<file path="src/rtl/layer_pkg.sv">
// Shared types and sizes for the VGA layer compositor: layer count, priority
// width, effects FSM states and the priority table layout.
package layer_pkg;

    localparam int LAYERS      = 8;
    localparam int PRIO_W      = 3;
    localparam int LAYER_IDX_W = $clog2(LAYERS);

    typedef enum logic [1:0] {IDLE, BLINK, FLASH} fx_state_t;

    typedef logic [LAYERS-1:0][PRIO_W-1:0] prio_tbl_t;
    typedef logic [LAYERS-1:0][7:0]        rgb_bus_t;

    // Power-up order: layer i has priority i, so layer 0 is on top.
    function automatic prio_tbl_t reset_prio();
        prio_tbl_t t;
        for (int i = 0; i < LAYERS; i++) t[i] = PRIO_W'(i);
        return t;
    endfunction

    // A config index is only valid when it names an existing layer.
    function automatic logic layer_ok(input logic [LAYER_IDX_W-1:0] idx);
        return {1'b0, idx} < (LAYER_IDX_W+1)'(LAYERS);
    endfunction

endpackage

</file>
<file path="src/rtl/layer_sequencer_if.sv">
// Pixel, configuration and effect-event signals of the layer sequencer.
// The master side feeds layers and config; the slave side is the compositor.
interface layer_sequencer_if;
    import layer_pkg::*;

    logic                   startOfFrame;
    logic [LAYERS-1:0]      layerDR;
    rgb_bus_t               layerRGB;
    logic [7:0]             backGroundRGB;
    logic                   cfgWrEn;
    logic [LAYER_IDX_W-1:0] cfgLayer;
    logic [PRIO_W-1:0]      cfgPrio;
    logic                   cfgEn;
    logic                   hitEvent;
    logic                   winEvent;
    logic [7:0]             RGBOut;
    logic [LAYER_IDX_W-1:0] selLayer;
    logic                   selValid;
    logic                   fxActive;

    modport master (
        output startOfFrame, layerDR, layerRGB, backGroundRGB,
               cfgWrEn, cfgLayer, cfgPrio, cfgEn, hitEvent, winEvent,
        input  RGBOut, selLayer, selValid, fxActive
    );

    modport slave (
        input  startOfFrame, layerDR, layerRGB, backGroundRGB,
               cfgWrEn, cfgLayer, cfgPrio, cfgEn, hitEvent, winEvent,
        output RGBOut, selLayer, selValid, fxActive
    );

endinterface

</file>
<file path="src/rtl/layer_prio_select.sv">
// Combinational winner finder: among candidate layers, the minimum priority
// value wins and equal priorities resolve to the lower layer index.
module layer_prio_select
    import layer_pkg::*;
(
    input  logic [LAYERS-1:0]      cand,
    input  prio_tbl_t              prio,
    output logic [LAYER_IDX_W-1:0] winIdx,
    output logic                   anyWin
);

    logic [PRIO_W-1:0] bestPrio;

    // NOTE: every always_comb output gets a default first so no path leaves it unassigned and infers a latch.
    always_comb begin
        winIdx   = '0;
        anyWin   = 1'b0;
        bestPrio = '1;
        // Strict '<' keeps the earlier (lower) index on a priority tie.
        for (int i = 0; i < LAYERS; i++) begin
            if (cand[i] && (!anyWin || prio[i] < bestPrio)) begin
                anyWin   = 1'b1;
                bestPrio = prio[i];
                winIdx   = LAYER_IDX_W'(i);
            end
        end
    end

endmodule

</file>
<file path="src/rtl/layer_sequencer.sv">
// Priority pixel compositor with frame-synchronous table swap and a
// blink/flash effects FSM; all outputs come from one register stage.
module layer_sequencer
    import layer_pkg::*;
#(
    parameter int          HIT_LAYER     = 0,
    parameter int          BLINK_FRAMES  = 4,
    parameter int          BLINK_TOGGLES = 6,
    parameter int          FLASH_FRAMES  = 30,
    parameter logic [7:0]  FLASH_RGB     = 8'hFF
) (
    input logic               clk,
    input logic               resetN,
    layer_sequencer_if.slave  bus
);

    localparam int MAX_BT  = (BLINK_FRAMES > BLINK_TOGGLES) ? BLINK_FRAMES : BLINK_TOGGLES;
    localparam int CNT_MAX = (FLASH_FRAMES > MAX_BT) ? FLASH_FRAMES : MAX_BT;
    localparam int CNT_W   = $clog2(CNT_MAX + 1);

    prio_tbl_t         shPrio, shPrioNxt, actPrio;
    logic [LAYERS-1:0] shEn, shEnNxt, actEn;

    fx_state_t         state, stateNxt;
    logic [CNT_W-1:0]  frameCnt, frameCntNxt, toggleCnt, toggleCntNxt;
    logic              hideHit, hideHitNxt, flashOn, flashOnNxt;

    logic [LAYERS-1:0]      hitMask, cand;
    logic [LAYER_IDX_W-1:0] winIdx;
    logic                   anyWin;
    logic [7:0]             rgbQ;
    logic [LAYER_IDX_W-1:0] selQ;
    logic                   validQ;

    // A write in the same clock as startOfFrame must land in the copy, so the
    // active tables load from the post-write shadow value.
    always_comb begin
        shPrioNxt = shPrio;
        shEnNxt   = shEn;
        if (bus.cfgWrEn && layer_ok(bus.cfgLayer)) begin
            shPrioNxt[bus.cfgLayer] = bus.cfgPrio;
            shEnNxt[bus.cfgLayer]   = bus.cfgEn;
        end
    end

    // NOTE: the tables are a handful of flops with defined power-up contents, so they sit on reset like any other state.
    always_ff @(posedge clk or negedge resetN) begin
        if (!resetN) begin
            shPrio  <= reset_prio();
            actPrio <= reset_prio();
            shEn    <= '1;
            actEn   <= '1;
        end else begin
            shPrio <= shPrioNxt;
            shEn   <= shEnNxt;
            if (bus.startOfFrame) begin
                actPrio <= shPrioNxt;
                actEn   <= shEnNxt;
            end
        end
    end

    // NOTE: sequential state uses non-blocking assignments so every flop samples pre-edge values.
    always_ff @(posedge clk or negedge resetN) begin
        if (!resetN) begin
            state     <= IDLE;
            frameCnt  <= '0;
            toggleCnt <= '0;
            hideHit   <= 1'b0;
            flashOn   <= 1'b0;
        end else begin
            state     <= stateNxt;
            frameCnt  <= frameCntNxt;
            toggleCnt <= toggleCntNxt;
            hideHit   <= hideHitNxt;
            flashOn   <= flashOnNxt;
        end
    end

    // Events outrank the frame tick, so an event on startOfFrame only loads entry values.
    always_comb begin
        stateNxt     = state;
        frameCntNxt  = frameCnt;
        toggleCntNxt = toggleCnt;
        hideHitNxt   = hideHit;
        flashOnNxt   = flashOn;
        case (state)
            IDLE: begin
                if (bus.winEvent) begin
                    stateNxt    = FLASH;
                    flashOnNxt  = 1'b1;
                    frameCntNxt = '0;
                end else if (bus.hitEvent) begin
                    stateNxt     = BLINK;
                    hideHitNxt   = 1'b1;
                    frameCntNxt  = '0;
                    toggleCntNxt = '0;
                end
            end
            BLINK: begin
                if (bus.winEvent) begin
                    stateNxt     = FLASH;
                    hideHitNxt   = 1'b0;
                    flashOnNxt   = 1'b1;
                    frameCntNxt  = '0;
                    toggleCntNxt = '0;
                end else if (bus.hitEvent) begin
                    hideHitNxt   = 1'b1;
                    frameCntNxt  = '0;
                    toggleCntNxt = '0;
                end else if (bus.startOfFrame) begin
                    if (frameCnt == CNT_W'(BLINK_FRAMES - 1)) begin
                        frameCntNxt  = '0;
                        hideHitNxt   = ~hideHit;
                        toggleCntNxt = toggleCnt + CNT_W'(1);
                        if (toggleCnt == CNT_W'(BLINK_TOGGLES - 1)) begin
                            stateNxt     = IDLE;
                            hideHitNxt   = 1'b0;
                            toggleCntNxt = '0;
                        end
                    end else begin
                        frameCntNxt = frameCnt + CNT_W'(1);
                    end
                end
            end
            FLASH: begin
                if (bus.startOfFrame) begin
                    if (frameCnt == CNT_W'(FLASH_FRAMES - 1)) begin
                        stateNxt    = IDLE;
                        flashOnNxt  = 1'b0;
                        frameCntNxt = '0;
                    end else begin
                        flashOnNxt  = ~flashOn;
                        frameCntNxt = frameCnt + CNT_W'(1);
                    end
                end
            end
            default: stateNxt = IDLE;
        endcase
    end

    assign hitMask = hideHit ? (LAYERS'(1) << HIT_LAYER) : '0;
    assign cand    = bus.layerDR & actEn & ~hitMask;

    layer_prio_select u_select (
        .cand   (cand),
        .prio   (actPrio),
        .winIdx (winIdx),
        .anyWin (anyWin)
    );

    // selLayer only moves when a layer actually wins.
    always_ff @(posedge clk or negedge resetN) begin
        if (!resetN) begin
            rgbQ   <= '0;
            selQ   <= '0;
            validQ <= 1'b0;
        end else if (flashOn) begin
            rgbQ   <= FLASH_RGB;
            validQ <= 1'b0;
        end else if (anyWin) begin
            rgbQ   <= bus.layerRGB[winIdx];
            selQ   <= winIdx;
            validQ <= 1'b1;
        end else begin
            rgbQ   <= bus.backGroundRGB;
            validQ <= 1'b0;
        end
    end

    assign bus.RGBOut   = rgbQ;
    assign bus.selLayer = selQ;
    assign bus.selValid = validQ;
    assign bus.fxActive = (state != IDLE);

endmodule

</file>
<file path="src/flat_wrapper.sv">
// flat-port wrapper written by rule: the top's interface ports become plain ports
module layer_sequencer_flat import layer_pkg::*;
#(
    parameter int          HIT_LAYER     = 0,
    parameter int          BLINK_FRAMES  = 4,
    parameter int          BLINK_TOGGLES = 6,
    parameter int          FLASH_FRAMES  = 30,
    parameter logic [7:0]  FLASH_RGB     = 8'hFF
)
  (clk, resetN, bus_startOfFrame, bus_layerDR, bus_layerRGB, bus_backGroundRGB, bus_cfgWrEn, bus_cfgLayer, bus_cfgPrio, bus_cfgEn, bus_hitEvent, bus_winEvent, bus_RGBOut, bus_selLayer, bus_selValid, bus_fxActive);
  layer_sequencer_if bus_i ();
  input logic clk;
  input logic resetN;
  input wire logic [$bits(bus_i.startOfFrame)-1:0] bus_startOfFrame;
  input wire logic [$bits(bus_i.layerDR)-1:0] bus_layerDR;
  input wire logic [$bits(bus_i.layerRGB)-1:0] bus_layerRGB;
  input wire logic [$bits(bus_i.backGroundRGB)-1:0] bus_backGroundRGB;
  input wire logic [$bits(bus_i.cfgWrEn)-1:0] bus_cfgWrEn;
  input wire logic [$bits(bus_i.cfgLayer)-1:0] bus_cfgLayer;
  input wire logic [$bits(bus_i.cfgPrio)-1:0] bus_cfgPrio;
  input wire logic [$bits(bus_i.cfgEn)-1:0] bus_cfgEn;
  input wire logic [$bits(bus_i.hitEvent)-1:0] bus_hitEvent;
  input wire logic [$bits(bus_i.winEvent)-1:0] bus_winEvent;
  output wire logic [$bits(bus_i.RGBOut)-1:0] bus_RGBOut;
  output wire logic [$bits(bus_i.selLayer)-1:0] bus_selLayer;
  output wire logic [$bits(bus_i.selValid)-1:0] bus_selValid;
  output wire logic [$bits(bus_i.fxActive)-1:0] bus_fxActive;
  assign bus_i.startOfFrame = bus_startOfFrame;
  assign bus_i.layerDR = bus_layerDR;
  assign bus_i.layerRGB = bus_layerRGB;
  assign bus_i.backGroundRGB = bus_backGroundRGB;
  assign bus_i.cfgWrEn = bus_cfgWrEn;
  assign bus_i.cfgLayer = bus_cfgLayer;
  assign bus_i.cfgPrio = bus_cfgPrio;
  assign bus_i.cfgEn = bus_cfgEn;
  assign bus_i.hitEvent = bus_hitEvent;
  assign bus_i.winEvent = bus_winEvent;
  assign bus_RGBOut = bus_i.RGBOut;
  assign bus_selLayer = bus_i.selLayer;
  assign bus_selValid = bus_i.selValid;
  assign bus_fxActive = bus_i.fxActive;
  layer_sequencer #(.HIT_LAYER(HIT_LAYER), .BLINK_FRAMES(BLINK_FRAMES), .BLINK_TOGGLES(BLINK_TOGGLES), .FLASH_FRAMES(FLASH_FRAMES), .FLASH_RGB(FLASH_RGB)) u_core (.clk(clk), .resetN(resetN), .bus(bus_i));
endmodule
</file>
<file path="config.mk">
export PLATFORM = asap7
export DESIGN_NAME = layer_sequencer_flat
export DESIGN_NICKNAME = d
export VERILOG_FILES = /design/src/rtl/layer_pkg.sv /design/src/rtl/layer_sequencer_if.sv /design/src/rtl/layer_prio_select.sv /design/src/rtl/layer_sequencer.sv /design/src/flat_wrapper.sv
export SDC_FILE = /design/constraint.sdc
export NUM_CORES = 1
export LEC_CHECK = 0
export ABC_AREA = 1
export BUFFER_PORTS_ARGS = -buffer_cell BUFx2_ASAP7_75t_R
export CAP_MARGIN = 25
export CORE_MARGIN = 1.2
export CORE_UTILIZATION = 26
export CORNER = WC
export CTS_CLUSTER_SIZE = 25
export DETAILED_ROUTE_END_ITERATION = 10
export GPL_TIMING_DRIVEN = 0
export PLACE_DENSITY = 0.41
export SKIP_LAST_GASP = 1
export SLEW_MARGIN = 20
export SYNTH_ARGS = -nofsm -noshare
export SYNTH_HDL_FRONTEND = slang
export SYNTH_HIERARCHICAL = 1
export SYNTH_MINIMUM_KEEP_SIZE = 0
export SYNTH_SLANG_ARGS = --single-unit
</file>
<file path="constraint.sdc">
# times in ps, capacitances in fF
create_clock -name clk -period 4480 [get_ports clk]
set_input_delay 448 -clock clk [delete_from_list [all_inputs] [get_ports clk]]
set_output_delay 448 -clock clk [all_outputs]
set_load 0.5 [all_outputs]
</file>
Word-level counts from Yosys, hierarchy flattened

Index checks and enable logic that the tools add are counted.

Flip-flop bits (word level): 90
Latch bits: 0
Bits in writable memories: 0
Bits in read-only memories: 0
Output and inout bits: 13
Logic and storage cells: 168
Memories kept: 0

Add/subtract/negate cells: 2
Multipliers: 0
Divide/modulo/power cells: 0
$lt $le $gt $ge: 10
Eq/ne operators: 17
Shift operators: 0
Mux-type cells: 75
Bitwise logic cells: 5
Reductions and logical operators: 33

Operators by type and width:

| cell                                                                     | count |
|---|---|
| 5-bit 2-to-1 mux                                                         | 14 |
| 3-bit 2-to-1 mux                                                         | 14 |
| 8-bit 2-to-1 mux                                                         | 4 |
| 8-bit binary-select mux with 3-bit select                                | 1 |
| 24-bit bitwise mux                                                       | 1 |
| 24-bit 2-to-1 mux                                                        | 1 |
| 1-bit 2-to-1 mux                                                         | 23 |
| 3-bit < comparator                                                       | 7 |
| 2-bit 2-to-1 mux                                                         | 9 |
| 8-bit bitwise AND                                                        | 2 |
| 5-bit one-hot mux with 3 select lines                                    | 1 |
| 5-bit by 1-bit adder with 5-bit output (second input constant)           | 2 |
| 5-bit one-hot mux with 2 select lines                                    | 1 |
| 3-bit demux with 3-bit select                                            | 1 |
| 3-bit inequality test (second input constant)                            | 3 |
| 8-bit bitwise mux                                                        | 1 |
| 1-bit logical AND                                                        | 8 |
| 3-bit by 4-bit < comparator with 1-bit output (second input constant)    | 2 |
| 8-bit NOT                                                                | 1 |
| 1-bit zero test                                                          | 7 |
| 1-bit logical OR                                                         | 7 |
| 7-bit AND reduction                                                      | 1 |
| 2-bit inequality test (second input constant)                            | 3 |
| 3-bit by 2-bit inequality test with 1-bit output (second input constant) | 2 |
| 21 further kinds                                                         | 26 |

Longest topological paths before layout

Gate-level depths: netlist of run 1.

Depth after elaboration: 36
Depth in mapped cells: 40
Depth with buffers taken out: 37

Modules after synthesis

The synthesis of run 1 kept the hierarchy.

By module, submodules not included:

| module            | times used | cells an instance | area each (µm²) |
|---|---|---|---|
| layer_sequencer   | 1          | 581               | 77.609 |
| layer_prio_select | 1          | 262               | 26.988 |

Least setup slack after synthesis of run 1

Ideal clock, no wire load.

Path type: input port to flip-flop
Start point: input port bus_layerDR[0]
End point: register u_core.rgbQ[5] (netlist: u_core/bus.RGBOut[5])
Library setup time: 37.1 ps
Data arrival time: 1730.4 ps
Required time: 4442.9 ps
Slack: 2712.4 ps
Stages: 36
Cells stage by stage: AND3x1 > BUFx12f > NAND2x2 > AOI21x1 > AOI21x1 > NAND2x1 > INVx2 > OAI21x1 > NAND2x1 > AOI21x1 > OAI21x1 > NAND2x2 > OAI21x1 > AOI21x1 > OAI21x1 > NAND2x2 > OAI21x1 > AOI21x1 > OAI21x1 > NAND2x2 > OAI21x1 > AOI21x1 > OAI21x1 > AND2x2 > AOI22x1 > AOI21x1 > AND2x4 > OAI21x1 > NAND2x1 > BUFx3 > INVx1 > BUFx3 > OA21x2 > OA21x2 > AOI211x1 > OAI21x1

Word-level cells in the longest chain between the ends: 35

Ends and longest elaborated chain:

| element                                                      | RTL line                | text |
|---|---|---|
| from (decl)                                                  | flat_wrapper.sv:15      | `input wire logic [$bits(bus_i.layerDR)-1:0] bus_layerDR;` |
| 8-bit bitwise AND * (2 in a row)                             | layer_sequencer.sv:143  | `assign cand = bus.layerDR & actEn & ~hitMask;` |
| 3-bit 2-to-1 mux / 1-bit 2-to-1 mux (equally long branches)  | layer_prio_select.sv:21 | `if (cand[i] && (!anyWin \|\| prio[i] < bestPrio)) begin` |
| 3-bit < comparator / 1-bit zero test (equally long branches) | layer_prio_select.sv:21 |  |
| 1-bit logical OR                                             | layer_prio_select.sv:21 |  |
| 1-bit logical AND                                            | layer_prio_select.sv:21 |  |
| 3-bit 2-to-1 mux / 1-bit 2-to-1 mux (equally long branches)  | layer_prio_select.sv:21 |  |
| 3-bit < comparator / 1-bit zero test (equally long branches) | layer_prio_select.sv:21 |  |
| 1-bit logical OR                                             | layer_prio_select.sv:21 |  |
| [... 19 more ...]                                            | --                      |  |
| 1-bit logical OR                                             | layer_prio_select.sv:21 |  |
| 1-bit logical AND                                            | layer_prio_select.sv:21 |  |
| 3-bit 2-to-1 mux *                                           | layer_prio_select.sv:21 |  |
| net u_core.winIdx[2]                                         | layer_sequencer.sv:29   | `logic [LAYER_IDX_W-1:0] winIdx;` |
| 8-bit binary-select mux with 3-bit select *                  | layer_sequencer.sv:162  | `rgbQ <= bus.layerRGB[winIdx];` |
| 8-bit 2-to-1 mux (implied by the code) *                     | layer_sequencer.sv:162  |  |
| 8-bit 2-to-1 mux *                                           | layer_sequencer.sv:161  | `end else if (anyWin) begin` |
| 8-bit 2-to-1 mux *                                           | layer_sequencer.sv:158  | `end else if (flashOn) begin` |
| to (signal assigned)                                         | layer_sequencer.sv:162  |  |
| to (signal assigned)                                         | layer_sequencer.sv:166  | `rgbQ <= bus.backGroundRGB;` |
| to (decl)                                                    | layer_sequencer.sv:31   | `logic [7:0] rgbQ;` |

Mark *: on every way through the listed nets, which the timed path passes. The rest lies on a longest branch. The select of a mux whose other input is x is not followed.
A chain may end at the register's enable or synchronous reset.

Final worst setup path of run 1

Start point: input port bus_layerDR[0]
End point: register u_core.rgbQ[5] (netlist: u_core/bus.RGBOut[5])

Word-level cells in the longest chain between the ends: 35

Ends and longest elaborated chain:

| element                                                      | RTL line                | text |
|---|---|---|
| 8-bit bitwise AND * (2 in a row)                             | layer_sequencer.sv:143  |  |
| net u_core.cand[0]                                           | layer_sequencer.sv:28   | `logic [LAYERS-1:0] hitMask, cand;` |
| 3-bit 2-to-1 mux / 1-bit 2-to-1 mux (equally long branches)  | layer_prio_select.sv:21 |  |
| 3-bit < comparator / 1-bit zero test (equally long branches) | layer_prio_select.sv:21 |  |
| 1-bit logical OR                                             | layer_prio_select.sv:21 |  |
| 1-bit logical AND                                            | layer_prio_select.sv:21 |  |
| 3-bit 2-to-1 mux / 1-bit 2-to-1 mux (equally long branches)  | layer_prio_select.sv:21 |  |
| 3-bit < comparator / 1-bit zero test (equally long branches) | layer_prio_select.sv:21 |  |
| [... 20 more ...]                                            | --                      |  |
| 1-bit logical OR                                             | layer_prio_select.sv:21 |  |
| 1-bit logical AND                                            | layer_prio_select.sv:21 |  |
| 3-bit 2-to-1 mux *                                           | layer_prio_select.sv:21 |  |
| net u_core.winIdx[2]                                         | layer_sequencer.sv:29   |  |
| 8-bit binary-select mux with 3-bit select *                  | layer_sequencer.sv:162  |  |
| 8-bit 2-to-1 mux (implied by the code) *                     | layer_sequencer.sv:162  |  |
| 8-bit 2-to-1 mux *                                           | layer_sequencer.sv:161  |  |
| 8-bit 2-to-1 mux *                                           | layer_sequencer.sv:158  |  |

Marked as above.

==> flow_metrics.tcl, run 1 <==
set metrics [dict create \
    status "finished, final reports clean" \
    slowest_delay_ps 78 \
    antenna_left 0 \
    synthDominantCellAreaShare_pct 32.6 \
    seq_area_frac_synth_pct 32.6 \
    dr_total_vias 7520 \
    die-area_sq_um 504 \
    fp.dieW_microns 22.5 \
    timing.fmax_ghz 0.550 \
    area_delta_synth_final_pct 17.3 \
    ys_ff_latch 90 \
    hold_buffers 0 \
    rr_startpoint "u_core/hideHit" \
    hold_viol 0 \
    cts_made_buffers 9 \
    postCtsSetupBuffers 0 \
    hpwl_microns 1980 \
    overflow 0 \
    dp.cells 1180 \
    grt_pass1_wl_microns 3830 \
    p_leak_nw 1130 \
    final-max-slew-violation-count 0 \
    syn_area_per_cell_sq_um 0.124 \
    final_common_cell "INVx1" \
    core_sq_um 394 \
    path_clk_slew_ps 45 \
    fin_crit_ps 1820 \
    h-tree-depth 3 \
    dr.pass1.iters 3 \
    skew_ps 9.14 \
    r2r-end "u_core/bus.RGBOut[5]" \
    io_buffers 100 \
    r2r_setup_slack_ps 2903 \
    grt_use_total_pct 6.05 \
    vias_per_cell 6.29 \
    die_h_microns 22.5 \
    ir_drop_v 0.000182 \
    crit_fanout 10 \
    synth.area.top_cells "DFFASRHQNx1 33%, OAI21x1 12%, AOI21x1 8.5%" \
    maxCapViolations 0 \
    ctsResizeCount 0 \
    async_flop_share_pct 100 \
    setup-violations-final 0 \
    ys_types 36 \
    finalInstanceArea_sq_um 123 \
    avgRoutedWirePerCell_microns 2.07 \
    nets 1138 \
    ys_warn_count 34 \
    crit_top_cell "OAI21x1" \
    critPathSlowestCell "AOI21x1" \
    instances_no_fill 1195 \
    synthFlopType "DFFASRHQNx1" \
    io_pins 106 \
    start_util_pct 26.6 \
    syn-instance-count 843 \
    clock_tree.buffer_depth 2 \
    drt-initial-drc-count 111 \
    finalCritPeriodShare_pct 40.6 \
    crit_required_ps 4546 \
    tightest_slew_ps 168 \
    fin_setup_tns_ps 0 \
    netlist.top_cell.by_area "DFFASRHQNx1" \
    clock-sinks 90 \
    netlist_area_sq_um 105 \
    worstSkewPairLatency_ps 101 \
    hold_path_depth 1 \
    layout_common_cells "152 x INVx1, 132 x BUFx2, 104 x OAI21x1" \
    rows 73 \
    drcViolationCount 0 \
    cp.arrival_ps 1886 \
    place_congestion 0.526 \
    power_density_nw_per_um2 764 \
    min_path_type "register to register" \
    grt_max_degree 38 \
    place_area_sq_um 121 \
    drt_wl_total_microns 2470 \
    min_to "u_core/shEn[5]" \
    start_kind "input pin" \
    root_buffer "BUFx4" \
    grt_pass1_vias 7016 \
    path_class "input pin to register" \
    cts_tree "built" \
    relSlewSlack_pct 47.5 \
    r2r_cells 37 \
    rsz0062_at_grt "no" \
    end_kind "register" \
    final_layout_size_suffix_gt1_share_pct 27.5 \
    worstHoldStart "u_core/shEn[5]" \
    diodes 0 \
]
worst max-delay path by stage:
stage,startpoint,end,depth (start not counted)
after floorplan,bus_layerDR[0],u_core/bus.RGBOut[5],36
after global placement,bus_layerDR[0],u_core/bus.RGBOut[5],37
after detailed placement,bus_layerDR[0],u_core/bus.RGBOut[5],38
after CTS,bus_layerDR[0],u_core/bus.RGBOut[5],37
after global routing,bus_layerDR[0],u_core/bus.RGBOut[5],38
final,bus_layerDR[0],u_core/bus.RGBOut[5],38
critical path, delay by kind of cell:
family	cells	cell delay, ps
and+or+nand+nor	12	378
buffers and inverters	6	232
AOI/OAI and AO/OA	20	811
cell usage after synthesis, drive strengths merged (2+ instances only):
cell,number
AND3,18
OAI22,2
BUF,45
OA21,66
XOR2,4
AOI22,3
NAND2,84
MAJ,2
AOI211,10
AO21,30
OR2,17
INV,162
NAND3,19
DFFASRHQN,90
AND2,13
AOI21,76
NOR2,77
NOR3,17
OAI21,104
power breakdown:
group / total, mW / internal (mW) / switching (mW)
Sequential: 0.0243 / 0.0220 / 0.00217
Clock: 0.0111 / 0.00422 / 0.00690
Combinational: 0.0583 / 0.0236 / 0.0338
Total: 0.0937 / 0.0497 / 0.0429
sequential cells by signal, summed over array words and instances (netlist names):
register,cells
u_core/actPrio,24
u_core/shPrio,24
u_core/actEn,8
u_core/bus.RGBOut,8
u_core/shEn,8
u_core/frameCnt,5
u_core/toggleCnt,5
u_core/bus.selLayer,3
u_core/state,2
u_core/bus.selValid,1
u_core/flashOn,1
u_core/hideHit,1
cell families (layout without fill, tap and decap cells):
| family | count (synthesis) | count (layout) | synth area share (%) |
|---|---|---|---|
| AOI/OAI and AO/OA | 292 | 292 | 31.5 |
| xor gates and xnor gates | 5 | 5 | 0.767 |
| adders and majority gates | 2 | 2 | 0.251 |
| buffers and inverters | 207 | 324 | 11.0 |
| DFF | 90 | 90 | 32.6 |
| other | 1 | 90 | 0.0418 |
| and+or+nand+nor | 246 | 246 | 23.8 |
routing by layer:
layer / wire [microns] / share of wire (%) / global-route usage (%)
M2: 1060 / 43 / 14.4
M3: 1120 / 45 / 11.2
M4: 114 / 4.6 / 1.39
M5: 171 / 6.9 / 2.73
M6: 0 / 0 / 0
M7: 0 / 0 / 0
per-stage QoR:
step	hold slack [ps]	power, mW	util [%]	setup slack [ps]
after floorplan	76.2	0.0743	-	2712
after global placement	78.0	0.0838	30.5	2551
after detailed placement	79.0	0.0838	30.7	2554
after CTS	78.4	0.0951	31.2	2666
after global routing	79.4	0.0989	31.2	2592
final	78.0	0.0937	31.2	2660
area by class of cell:
class                           count  area (sq um)
Fill cell                        1980           271
Multi-Input combinational cell    545          58.9
Sequential cell                    90          34.1
Timing Repair Buffer              102          8.12
Inverter                          162          7.36
Tap cell                          146          4.26
Buffer                             45          4.13
Tie cell                           90          3.94
Clock buffer                       11          1.20
Clock inverter                      4         0.627
No activity file was read; power rests on OpenSTA's default activity.
==> inputs of run 2 (changes only) <==
ABC_AREA = 0   (was 1)
PLACE_DENSITY = 0.42   (was 0.41)
clock period = 1689 ps   (was 4480 ps; I/O delays follow)
==> flow_metrics.tcl, run 2 <==
set metrics [dict create \
    drcViolationCount 0 \
    skew_ps 7.43 \
    synth_commonest_cells "126 x INVx1, 90 x DFFASRHQNx1, 89 x NAND2x1" \
    wl_m2_microns 1080 \
    crit_top_cell "OA211x2" \
    avgRoutedWirePerCell_microns 2.11 \
    io_buffers 105 \
    ir_drop_v 0.000511 \
    postCtsSetupBuffers 0 \
    netlist_area_sq_um 91.2 \
    grt_pass1_vias 6243 \
    hpwl_microns 1750 \
    setup-violations-final 0 \
    worstSkewPairLatency_ps 101 \
    vias_per_cell 6.41 \
    ys_types 47 \
    wl_m4_microns 107 \
    start_kind "register" \
    cp-startpoint "u_core/actEn[0]" \
    crit_fanout 10 \
    diodes 0 \
    syn_area_per_cell_sq_um 0.126 \
    die_h_microns 21.1 \
    ys_warn_count 34 \
    timing.fmax_ghz 0.729 \
    hold_buffers 0 \
    power_density_nw_per_um2 1980 \
    syn-instance-count 723 \
    final-max-slew-violation-count 0 \
    place_congestion 0.539 \
    top_usage_layer "M2" \
    synthFlopType "DFFASRHQNx1" \
    final_layout_size_suffix_gt1_share_pct 35.5 \
    p_leak_nw 1020 \
    drt-initial-drc-count 120 \
    path_clk_slew_ps 43 \
    critPathSlowestCell "DFFASRHQNx1" \
    fillers 1751 \
    antenna_left 0 \
    m2_usage_pct 15.5 \
    ys_ff_latch 90 \
    status "finished, final reports clean" \
    start_util_pct 26.6 \
    cts_made_buffers 9 \
    grt_max_degree 36 \
    rows 68 \
    fp.dieW_microns 21.1 \
    ctsResizeCount 0 \
    r2r_setup_slack_ps 318 \
    dr_wl_m3_microns 1010 \
    top_regs "u_core/actPrio (24), u_core/shPrio (24)" \
    dr_total_vias 6864 \
    core_sq_um 342 \
    rr_startpoint "u_core/actEn[0]" \
    whs_ps 58.5 \
    min_path_type "input pin to asynchronous set/reset pin" \
    fin_setup_tns_ps 0 \
    use_m3_pct 11.1 \
    synth.area.top_cells "DFFASRHQNx1 37%, NAND2x1 8.5%, OA21x2 7.3%" \
    overflow 0 \
    crit_required_ps 1755 \
    netlist.top_cell.by_area "DFFASRHQNx1" \
    relSlewSlack_pct 48.5 \
    synthDominantCellAreaShare_pct 37.4 \
    drt_wl_total_microns 2260 \
    path_class "register to register" \
    yosysMostFrequentCell "INVx1" \
    maxCapViolations 0 \
    finalInstanceArea_sq_um 109 \
    clock-sinks 90 \
    clock_tree.buffer_depth 2 \
    async_flop_share_pct 100 \
    critPathTopFamily "compound AO/OA/AOI/OAI gates" \
    dr.pass1.iters 4 \
    crit_buf_inv 5 \
    tightest_slew_ps 165 \
    seq_area_frac_synth_pct 37.4 \
    area_delta_synth_final_pct 20.0 \
    fin_crit_ps 1371 \
    nets 1023 \
    r2r-end "u_core/bus.RGBOut[2]" \
    finalCritPeriodShare_pct 81.2 \
    root_buffer "BUFx4" \
    cp.arrival_ps 1437 \
    h-tree-depth 3 \
    place_area_sq_um 108 \
    grt_pass1_wl_microns 3470 \
    io_pins 106 \
    cts_tree "built" \
    end_kind "register" \
    hold_viol 0 \
    slowest_delay_ps 106 \
    layout_common_cells "126 x BUFx2, 126 x INVx1, 90 x DFFASRHQNx1, 90 x TIEHIx1, 89 x NAND2x1" \
    die-area_sq_um 446 \
    grt_use_total_pct 6.09 \
    rsz0062_at_grt "no" \
    r2r_cells 26 \
    m4_usage_pct 1.49 \
]
run 2: changes by cell type after synthesis, sizes merged, moves of 15 or more:
cell and change:
OA211 +38, AO21 +27, AOI21 -68, OR3 +30
INV -31, NAND3 -19, BUF -15, NOR2 -32
OAI21 -83
run 2: cell type report:
| class | count | area (sq um) | area share [%] |
|---|---|---|---|
| Timing Repair Buffer | 107 | 8.60 | 7.87 |
| Clock inverter | 5 | 0.671 | 0.613 |
| Tie cell | 90 | 3.94 | 3.60 |
| Buffer | 30 | 2.57 | 2.35 |
| Inverter | 131 | 5.93 | 5.43 |
| Tap cell | 136 | 3.97 | 3.63 |
| Sequential cell | 90 | 34.1 | 31.2 |
| Multi-Input combinational cell | 471 | 48.5 | 44.3 |
| Clock buffer | 11 | 1.06 | 0.973 |
run 2: per-layer routing:
metal | vias up | share of wire [%]
M7 | - | 0
M6 | 0 | 0
M3 | 263 | 45
M4 | 34 | 4.7
M2 | 3823 | 48
M5 | 0 | 2.6
M1 | 2744 | -
run 2: where the power goes:
part	total [mW]	switching [mW]	internal (mW)	leakage, nW
Sequential	0.0652	0.00626	0.0587	232
Combinational	0.123	0.0609	0.0612	766
Clock	0.0283	0.0184	0.00978	24.3
Total	0.216	0.0856	0.130	1020
run 2: worst max path at each step:
stage / cells past startpoint / endpoint / slack [ps]
final: 26 / u_core/bus.RGBOut[2] / 318
after global routing: 26 / u_core/bus.RGBOut[2] / 277
after CTS: 26 / u_core/bus.RGBOut[2] / 317
after detailed placement: 26 / u_core/bus.RGBOut[1] / 248
after global placement: 26 / u_core/bus.RGBOut[2] / 246
after floorplan: 25 / u_core/bus.RGBOut[0] / 357
run 2: metrics by stage:
stage	total power, mW	worst slack [ps]	utilization [%]	cells
floorplan	0.168	357	-	812
global placement	0.191	246	31.2	1053
detailed placement	0.191	248	31.5	1055
CTS	0.219	317	32.0	1071
global route	0.228	277	32.0	1071
finish	0.216	318	32.0	1071
run 2: kinds of logic (layout without fill, tap and decap cells):
| family | Yosys count | in the layout | synth area share, % |
|---|---|---|---|
| xor gates and xnor gates | 1 | 1 | 0.176 |
| buffers and inverters | 161 | 284 | 9.33 |
| adders and majority gates | 2 | 2 | 0.288 |
| DFF | 90 | 90 | 37.4 |
| and+or+nand+nor | 243 | 243 | 24.3 |
| AOI/OAI and AO/OA | 225 | 225 | 28.4 |
| other | 1 | 90 | 0.0480 |
run 2: worst register-to-register path: stages (launching register included):
cell	delay, ps
DFFASRHQNx1	106
INVx1	21
AND3x1	66
INVx4	29
AO221x2	69
OAI21x1	58
AO211x2	60
AO31x2	55
AND4x1	61
OA31x2	49
AOI211x1	31
AND5x1	58
OR5x1	76
BUFx6f	35
AOI22x1	36
AO21x2	51
AO31x2	39
AND5x1	61
OA211x2	46
OA211x2	43
AO211x2	35
BUFx3	44
BUFx3	60
NAND2x1	22
OA211x2	56
OR3x1	52
OAI21x1	21
==> inputs of run 3 (changes only) <==
ABC_AREA = 1   (was 0)
PLACE_DENSITY = 0.43   (was 0.42)
clock period = 1164 ps   (was 1689 ps; I/O delays follow)
==> flow_metrics.tcl, run 3 (synthesized netlist as in run 1, its figures left out) <==
set metrics [dict create \
    end_kind "register" \
    hold_viol 0 \
    crit_required_ps 1235 \
    grt_pass1_wl_microns 3860 \
    drcViolationCount 0 \
    final_layout_size_suffix_gt1_share_pct 32.0 \
    io_buffers 100 \
    start_util_pct 26.6 \
    final_common_cell "BUFx2" \
    dr.pass1.iters 3 \
    clock_tree.buffer_depth 2 \
    core_sq_um 394 \
    overflow 0 \
    skew_ps 7.59 \
    h-tree-depth 3 \
    grt_pass1_vias 7198 \
    dr_wl_m3_microns 1130 \
    io_pins 106 \
    area_delta_synth_final_pct 23.4 \
    r2r_setup_slack_ps -162 \
    r2r-end "u_core/bus.RGBOut[6]" \
    final_core_util_pct 32.8 \
    critPathSlowestCell "DFFASRHQNx1" \
    path_class "register to register" \
    violations "negative setup slack" \
    layout_common_cells "153 x BUFx2, 148 x INVx1, 104 x OAI21x1" \
    timing.fmax_ghz 0.754 \
    path_clk_slew_ps 44 \
    drt_wl_total_microns 2510 \
    worst_slack_ps -162 \
    setup-violations-final 11 \
    start_kind "register" \
    relSlewSlack_pct 48.9 \
    ir_drop_v 0.000686 \
    status "finished with violations" \
    place_congestion 0.539 \
    crit_top_cell "OAI21x1" \
    clock-sinks 90 \
    power_density_nw_per_um2 3020 \
    seq_area_sq_um 34.1 \
    diodes 0 \
    die_h_microns 22.5 \
    top_regs "u_core/actPrio (24), u_core/shPrio (24)" \
    r2r_cells 42 \
    dr_total_vias 7744 \
    grt_max_degree 38 \
    grt_use_total_pct 6.06 \
    cts_tree "built" \
    rows 73 \
    cts_made_buffers 9 \
    drt-initial-drc-count 79 \
    root_buffer "BUFx4" \
    fillers 2018 \
    tightest_slew_ps 164 \
    nets 1193 \
    fin_setup_tns_ps -1612 \
    die-area_sq_um 504 \
    avgRoutedWirePerCell_microns 2.01 \
    final-max-slew-violation-count 0 \
    worstSkewPairLatency_ps 101 \
    finalCritPeriodShare_pct 114 \
    wl_m4_microns 114 \
    min_path_type "input pin to asynchronous set/reset pin" \
    vias_per_cell 6.19 \
    wl_m2_microns 1080 \
    hpwl_microns 1970 \
    rsz0062_at_grt "yes" \
    antenna_left 0 \
    cp.arrival_ps 1397 \
    p_total_mw 0.390 \
    crit_fanout 7 \
    multi_input_area_sq_um 59.5 \
    p_leak_nw 1260 \
    rr_startpoint "u_core/actEn[0]" \
    fp.dieW_microns 22.5 \
    fin_crit_ps 1326 \
    slowest_delay_ps 93 \
    maxCapViolations 0 \
    whs_ps 34.4 \
]
## run 3: layout make-up
class,instances,share of cell area (%)
inverter,162,5.84
tap,146,3.30
buffer,44,3.60
timing repair buffer,158,10.3
multi-input combinational,545,46.1
sequential,90,26.4
clock buffer,12,1.08
clock inverter,4,0.305
tie,90,3.05
## run 3: power by group
part | internal, mW | switching (mW) | total [mW] | leakage (nW)
logic | 0.113 | 0.138 | 0.252 | 1020
clock network | 0.0189 | 0.0264 | 0.0454 | 31.0
registers | 0.0845 | 0.00826 | 0.0930 | 215
total | 0.216 | 0.173 | 0.390 | 1260
## run 3: worst max-delay path by stage
| stage | depth (start not counted) | endpoint | start | slack (ps) |
|---|---|---|---|---|
| after floorplan | 37 | u_core/bus.RGBOut[5] | bus_layerDR[0] | -220 |
| after global placement | 36 | u_core/bus.RGBOut[7] | bus_layerDR[0] | -373 |
| after detailed placement | 36 | u_core/bus.RGBOut[7] | bus_layerDR[0] | -368 |
| after CTS | 42 | u_core/bus.RGBOut[5] | u_core/hideHit | -162 |
| after global routing | 41 | u_core/bus.RGBOut[5] | u_core/hideHit | -230 |
| final | 42 | u_core/bus.RGBOut[6] | u_core/actEn[0] | -162 |
## run 3: through the flow
step	area, sq um	std cells	setup WS (ps)
global route	129	1251	-230
global placement	121	1178	-373
CTS	128	1238	-162
floorplan	109	932	-220
finish	129	1251	-162
detailed placement	121	1180	-368
## run 3: what timing repair did
| item | 4_1_cts | 5_1_grt |
|---|---|---|
| hold buffers | 0 | 1 |
| gates cloned | 1 | 1 |
| hold endpoints to repair | 0 | 2 |
| gates resized for setup | 23 | 7 |
| pin swaps | 25 | 19 |
| setup buffers | 41 | 12 |
| setup endpoints to repair | 11 | 11 |
## run 3: critical path: cells and delay by family, from the launching register on
family                 cells  cell delay [ps]
buffers and inverters     13              414
AO/OA/AOI/OAI             19              508
AND/OR/NAND/NOR           10              273
flip-flops                 1               93
## run 3: layer usage
layer  vias up  share of wire, %  GRT usage, %
M7           -                 0             0
M6           0                 0             0
M5           0               7.5          3.02
M4         129               4.5          1.24
M3         295                45          11.2
M2        4208                43          14.3
M1        3112                 -             -
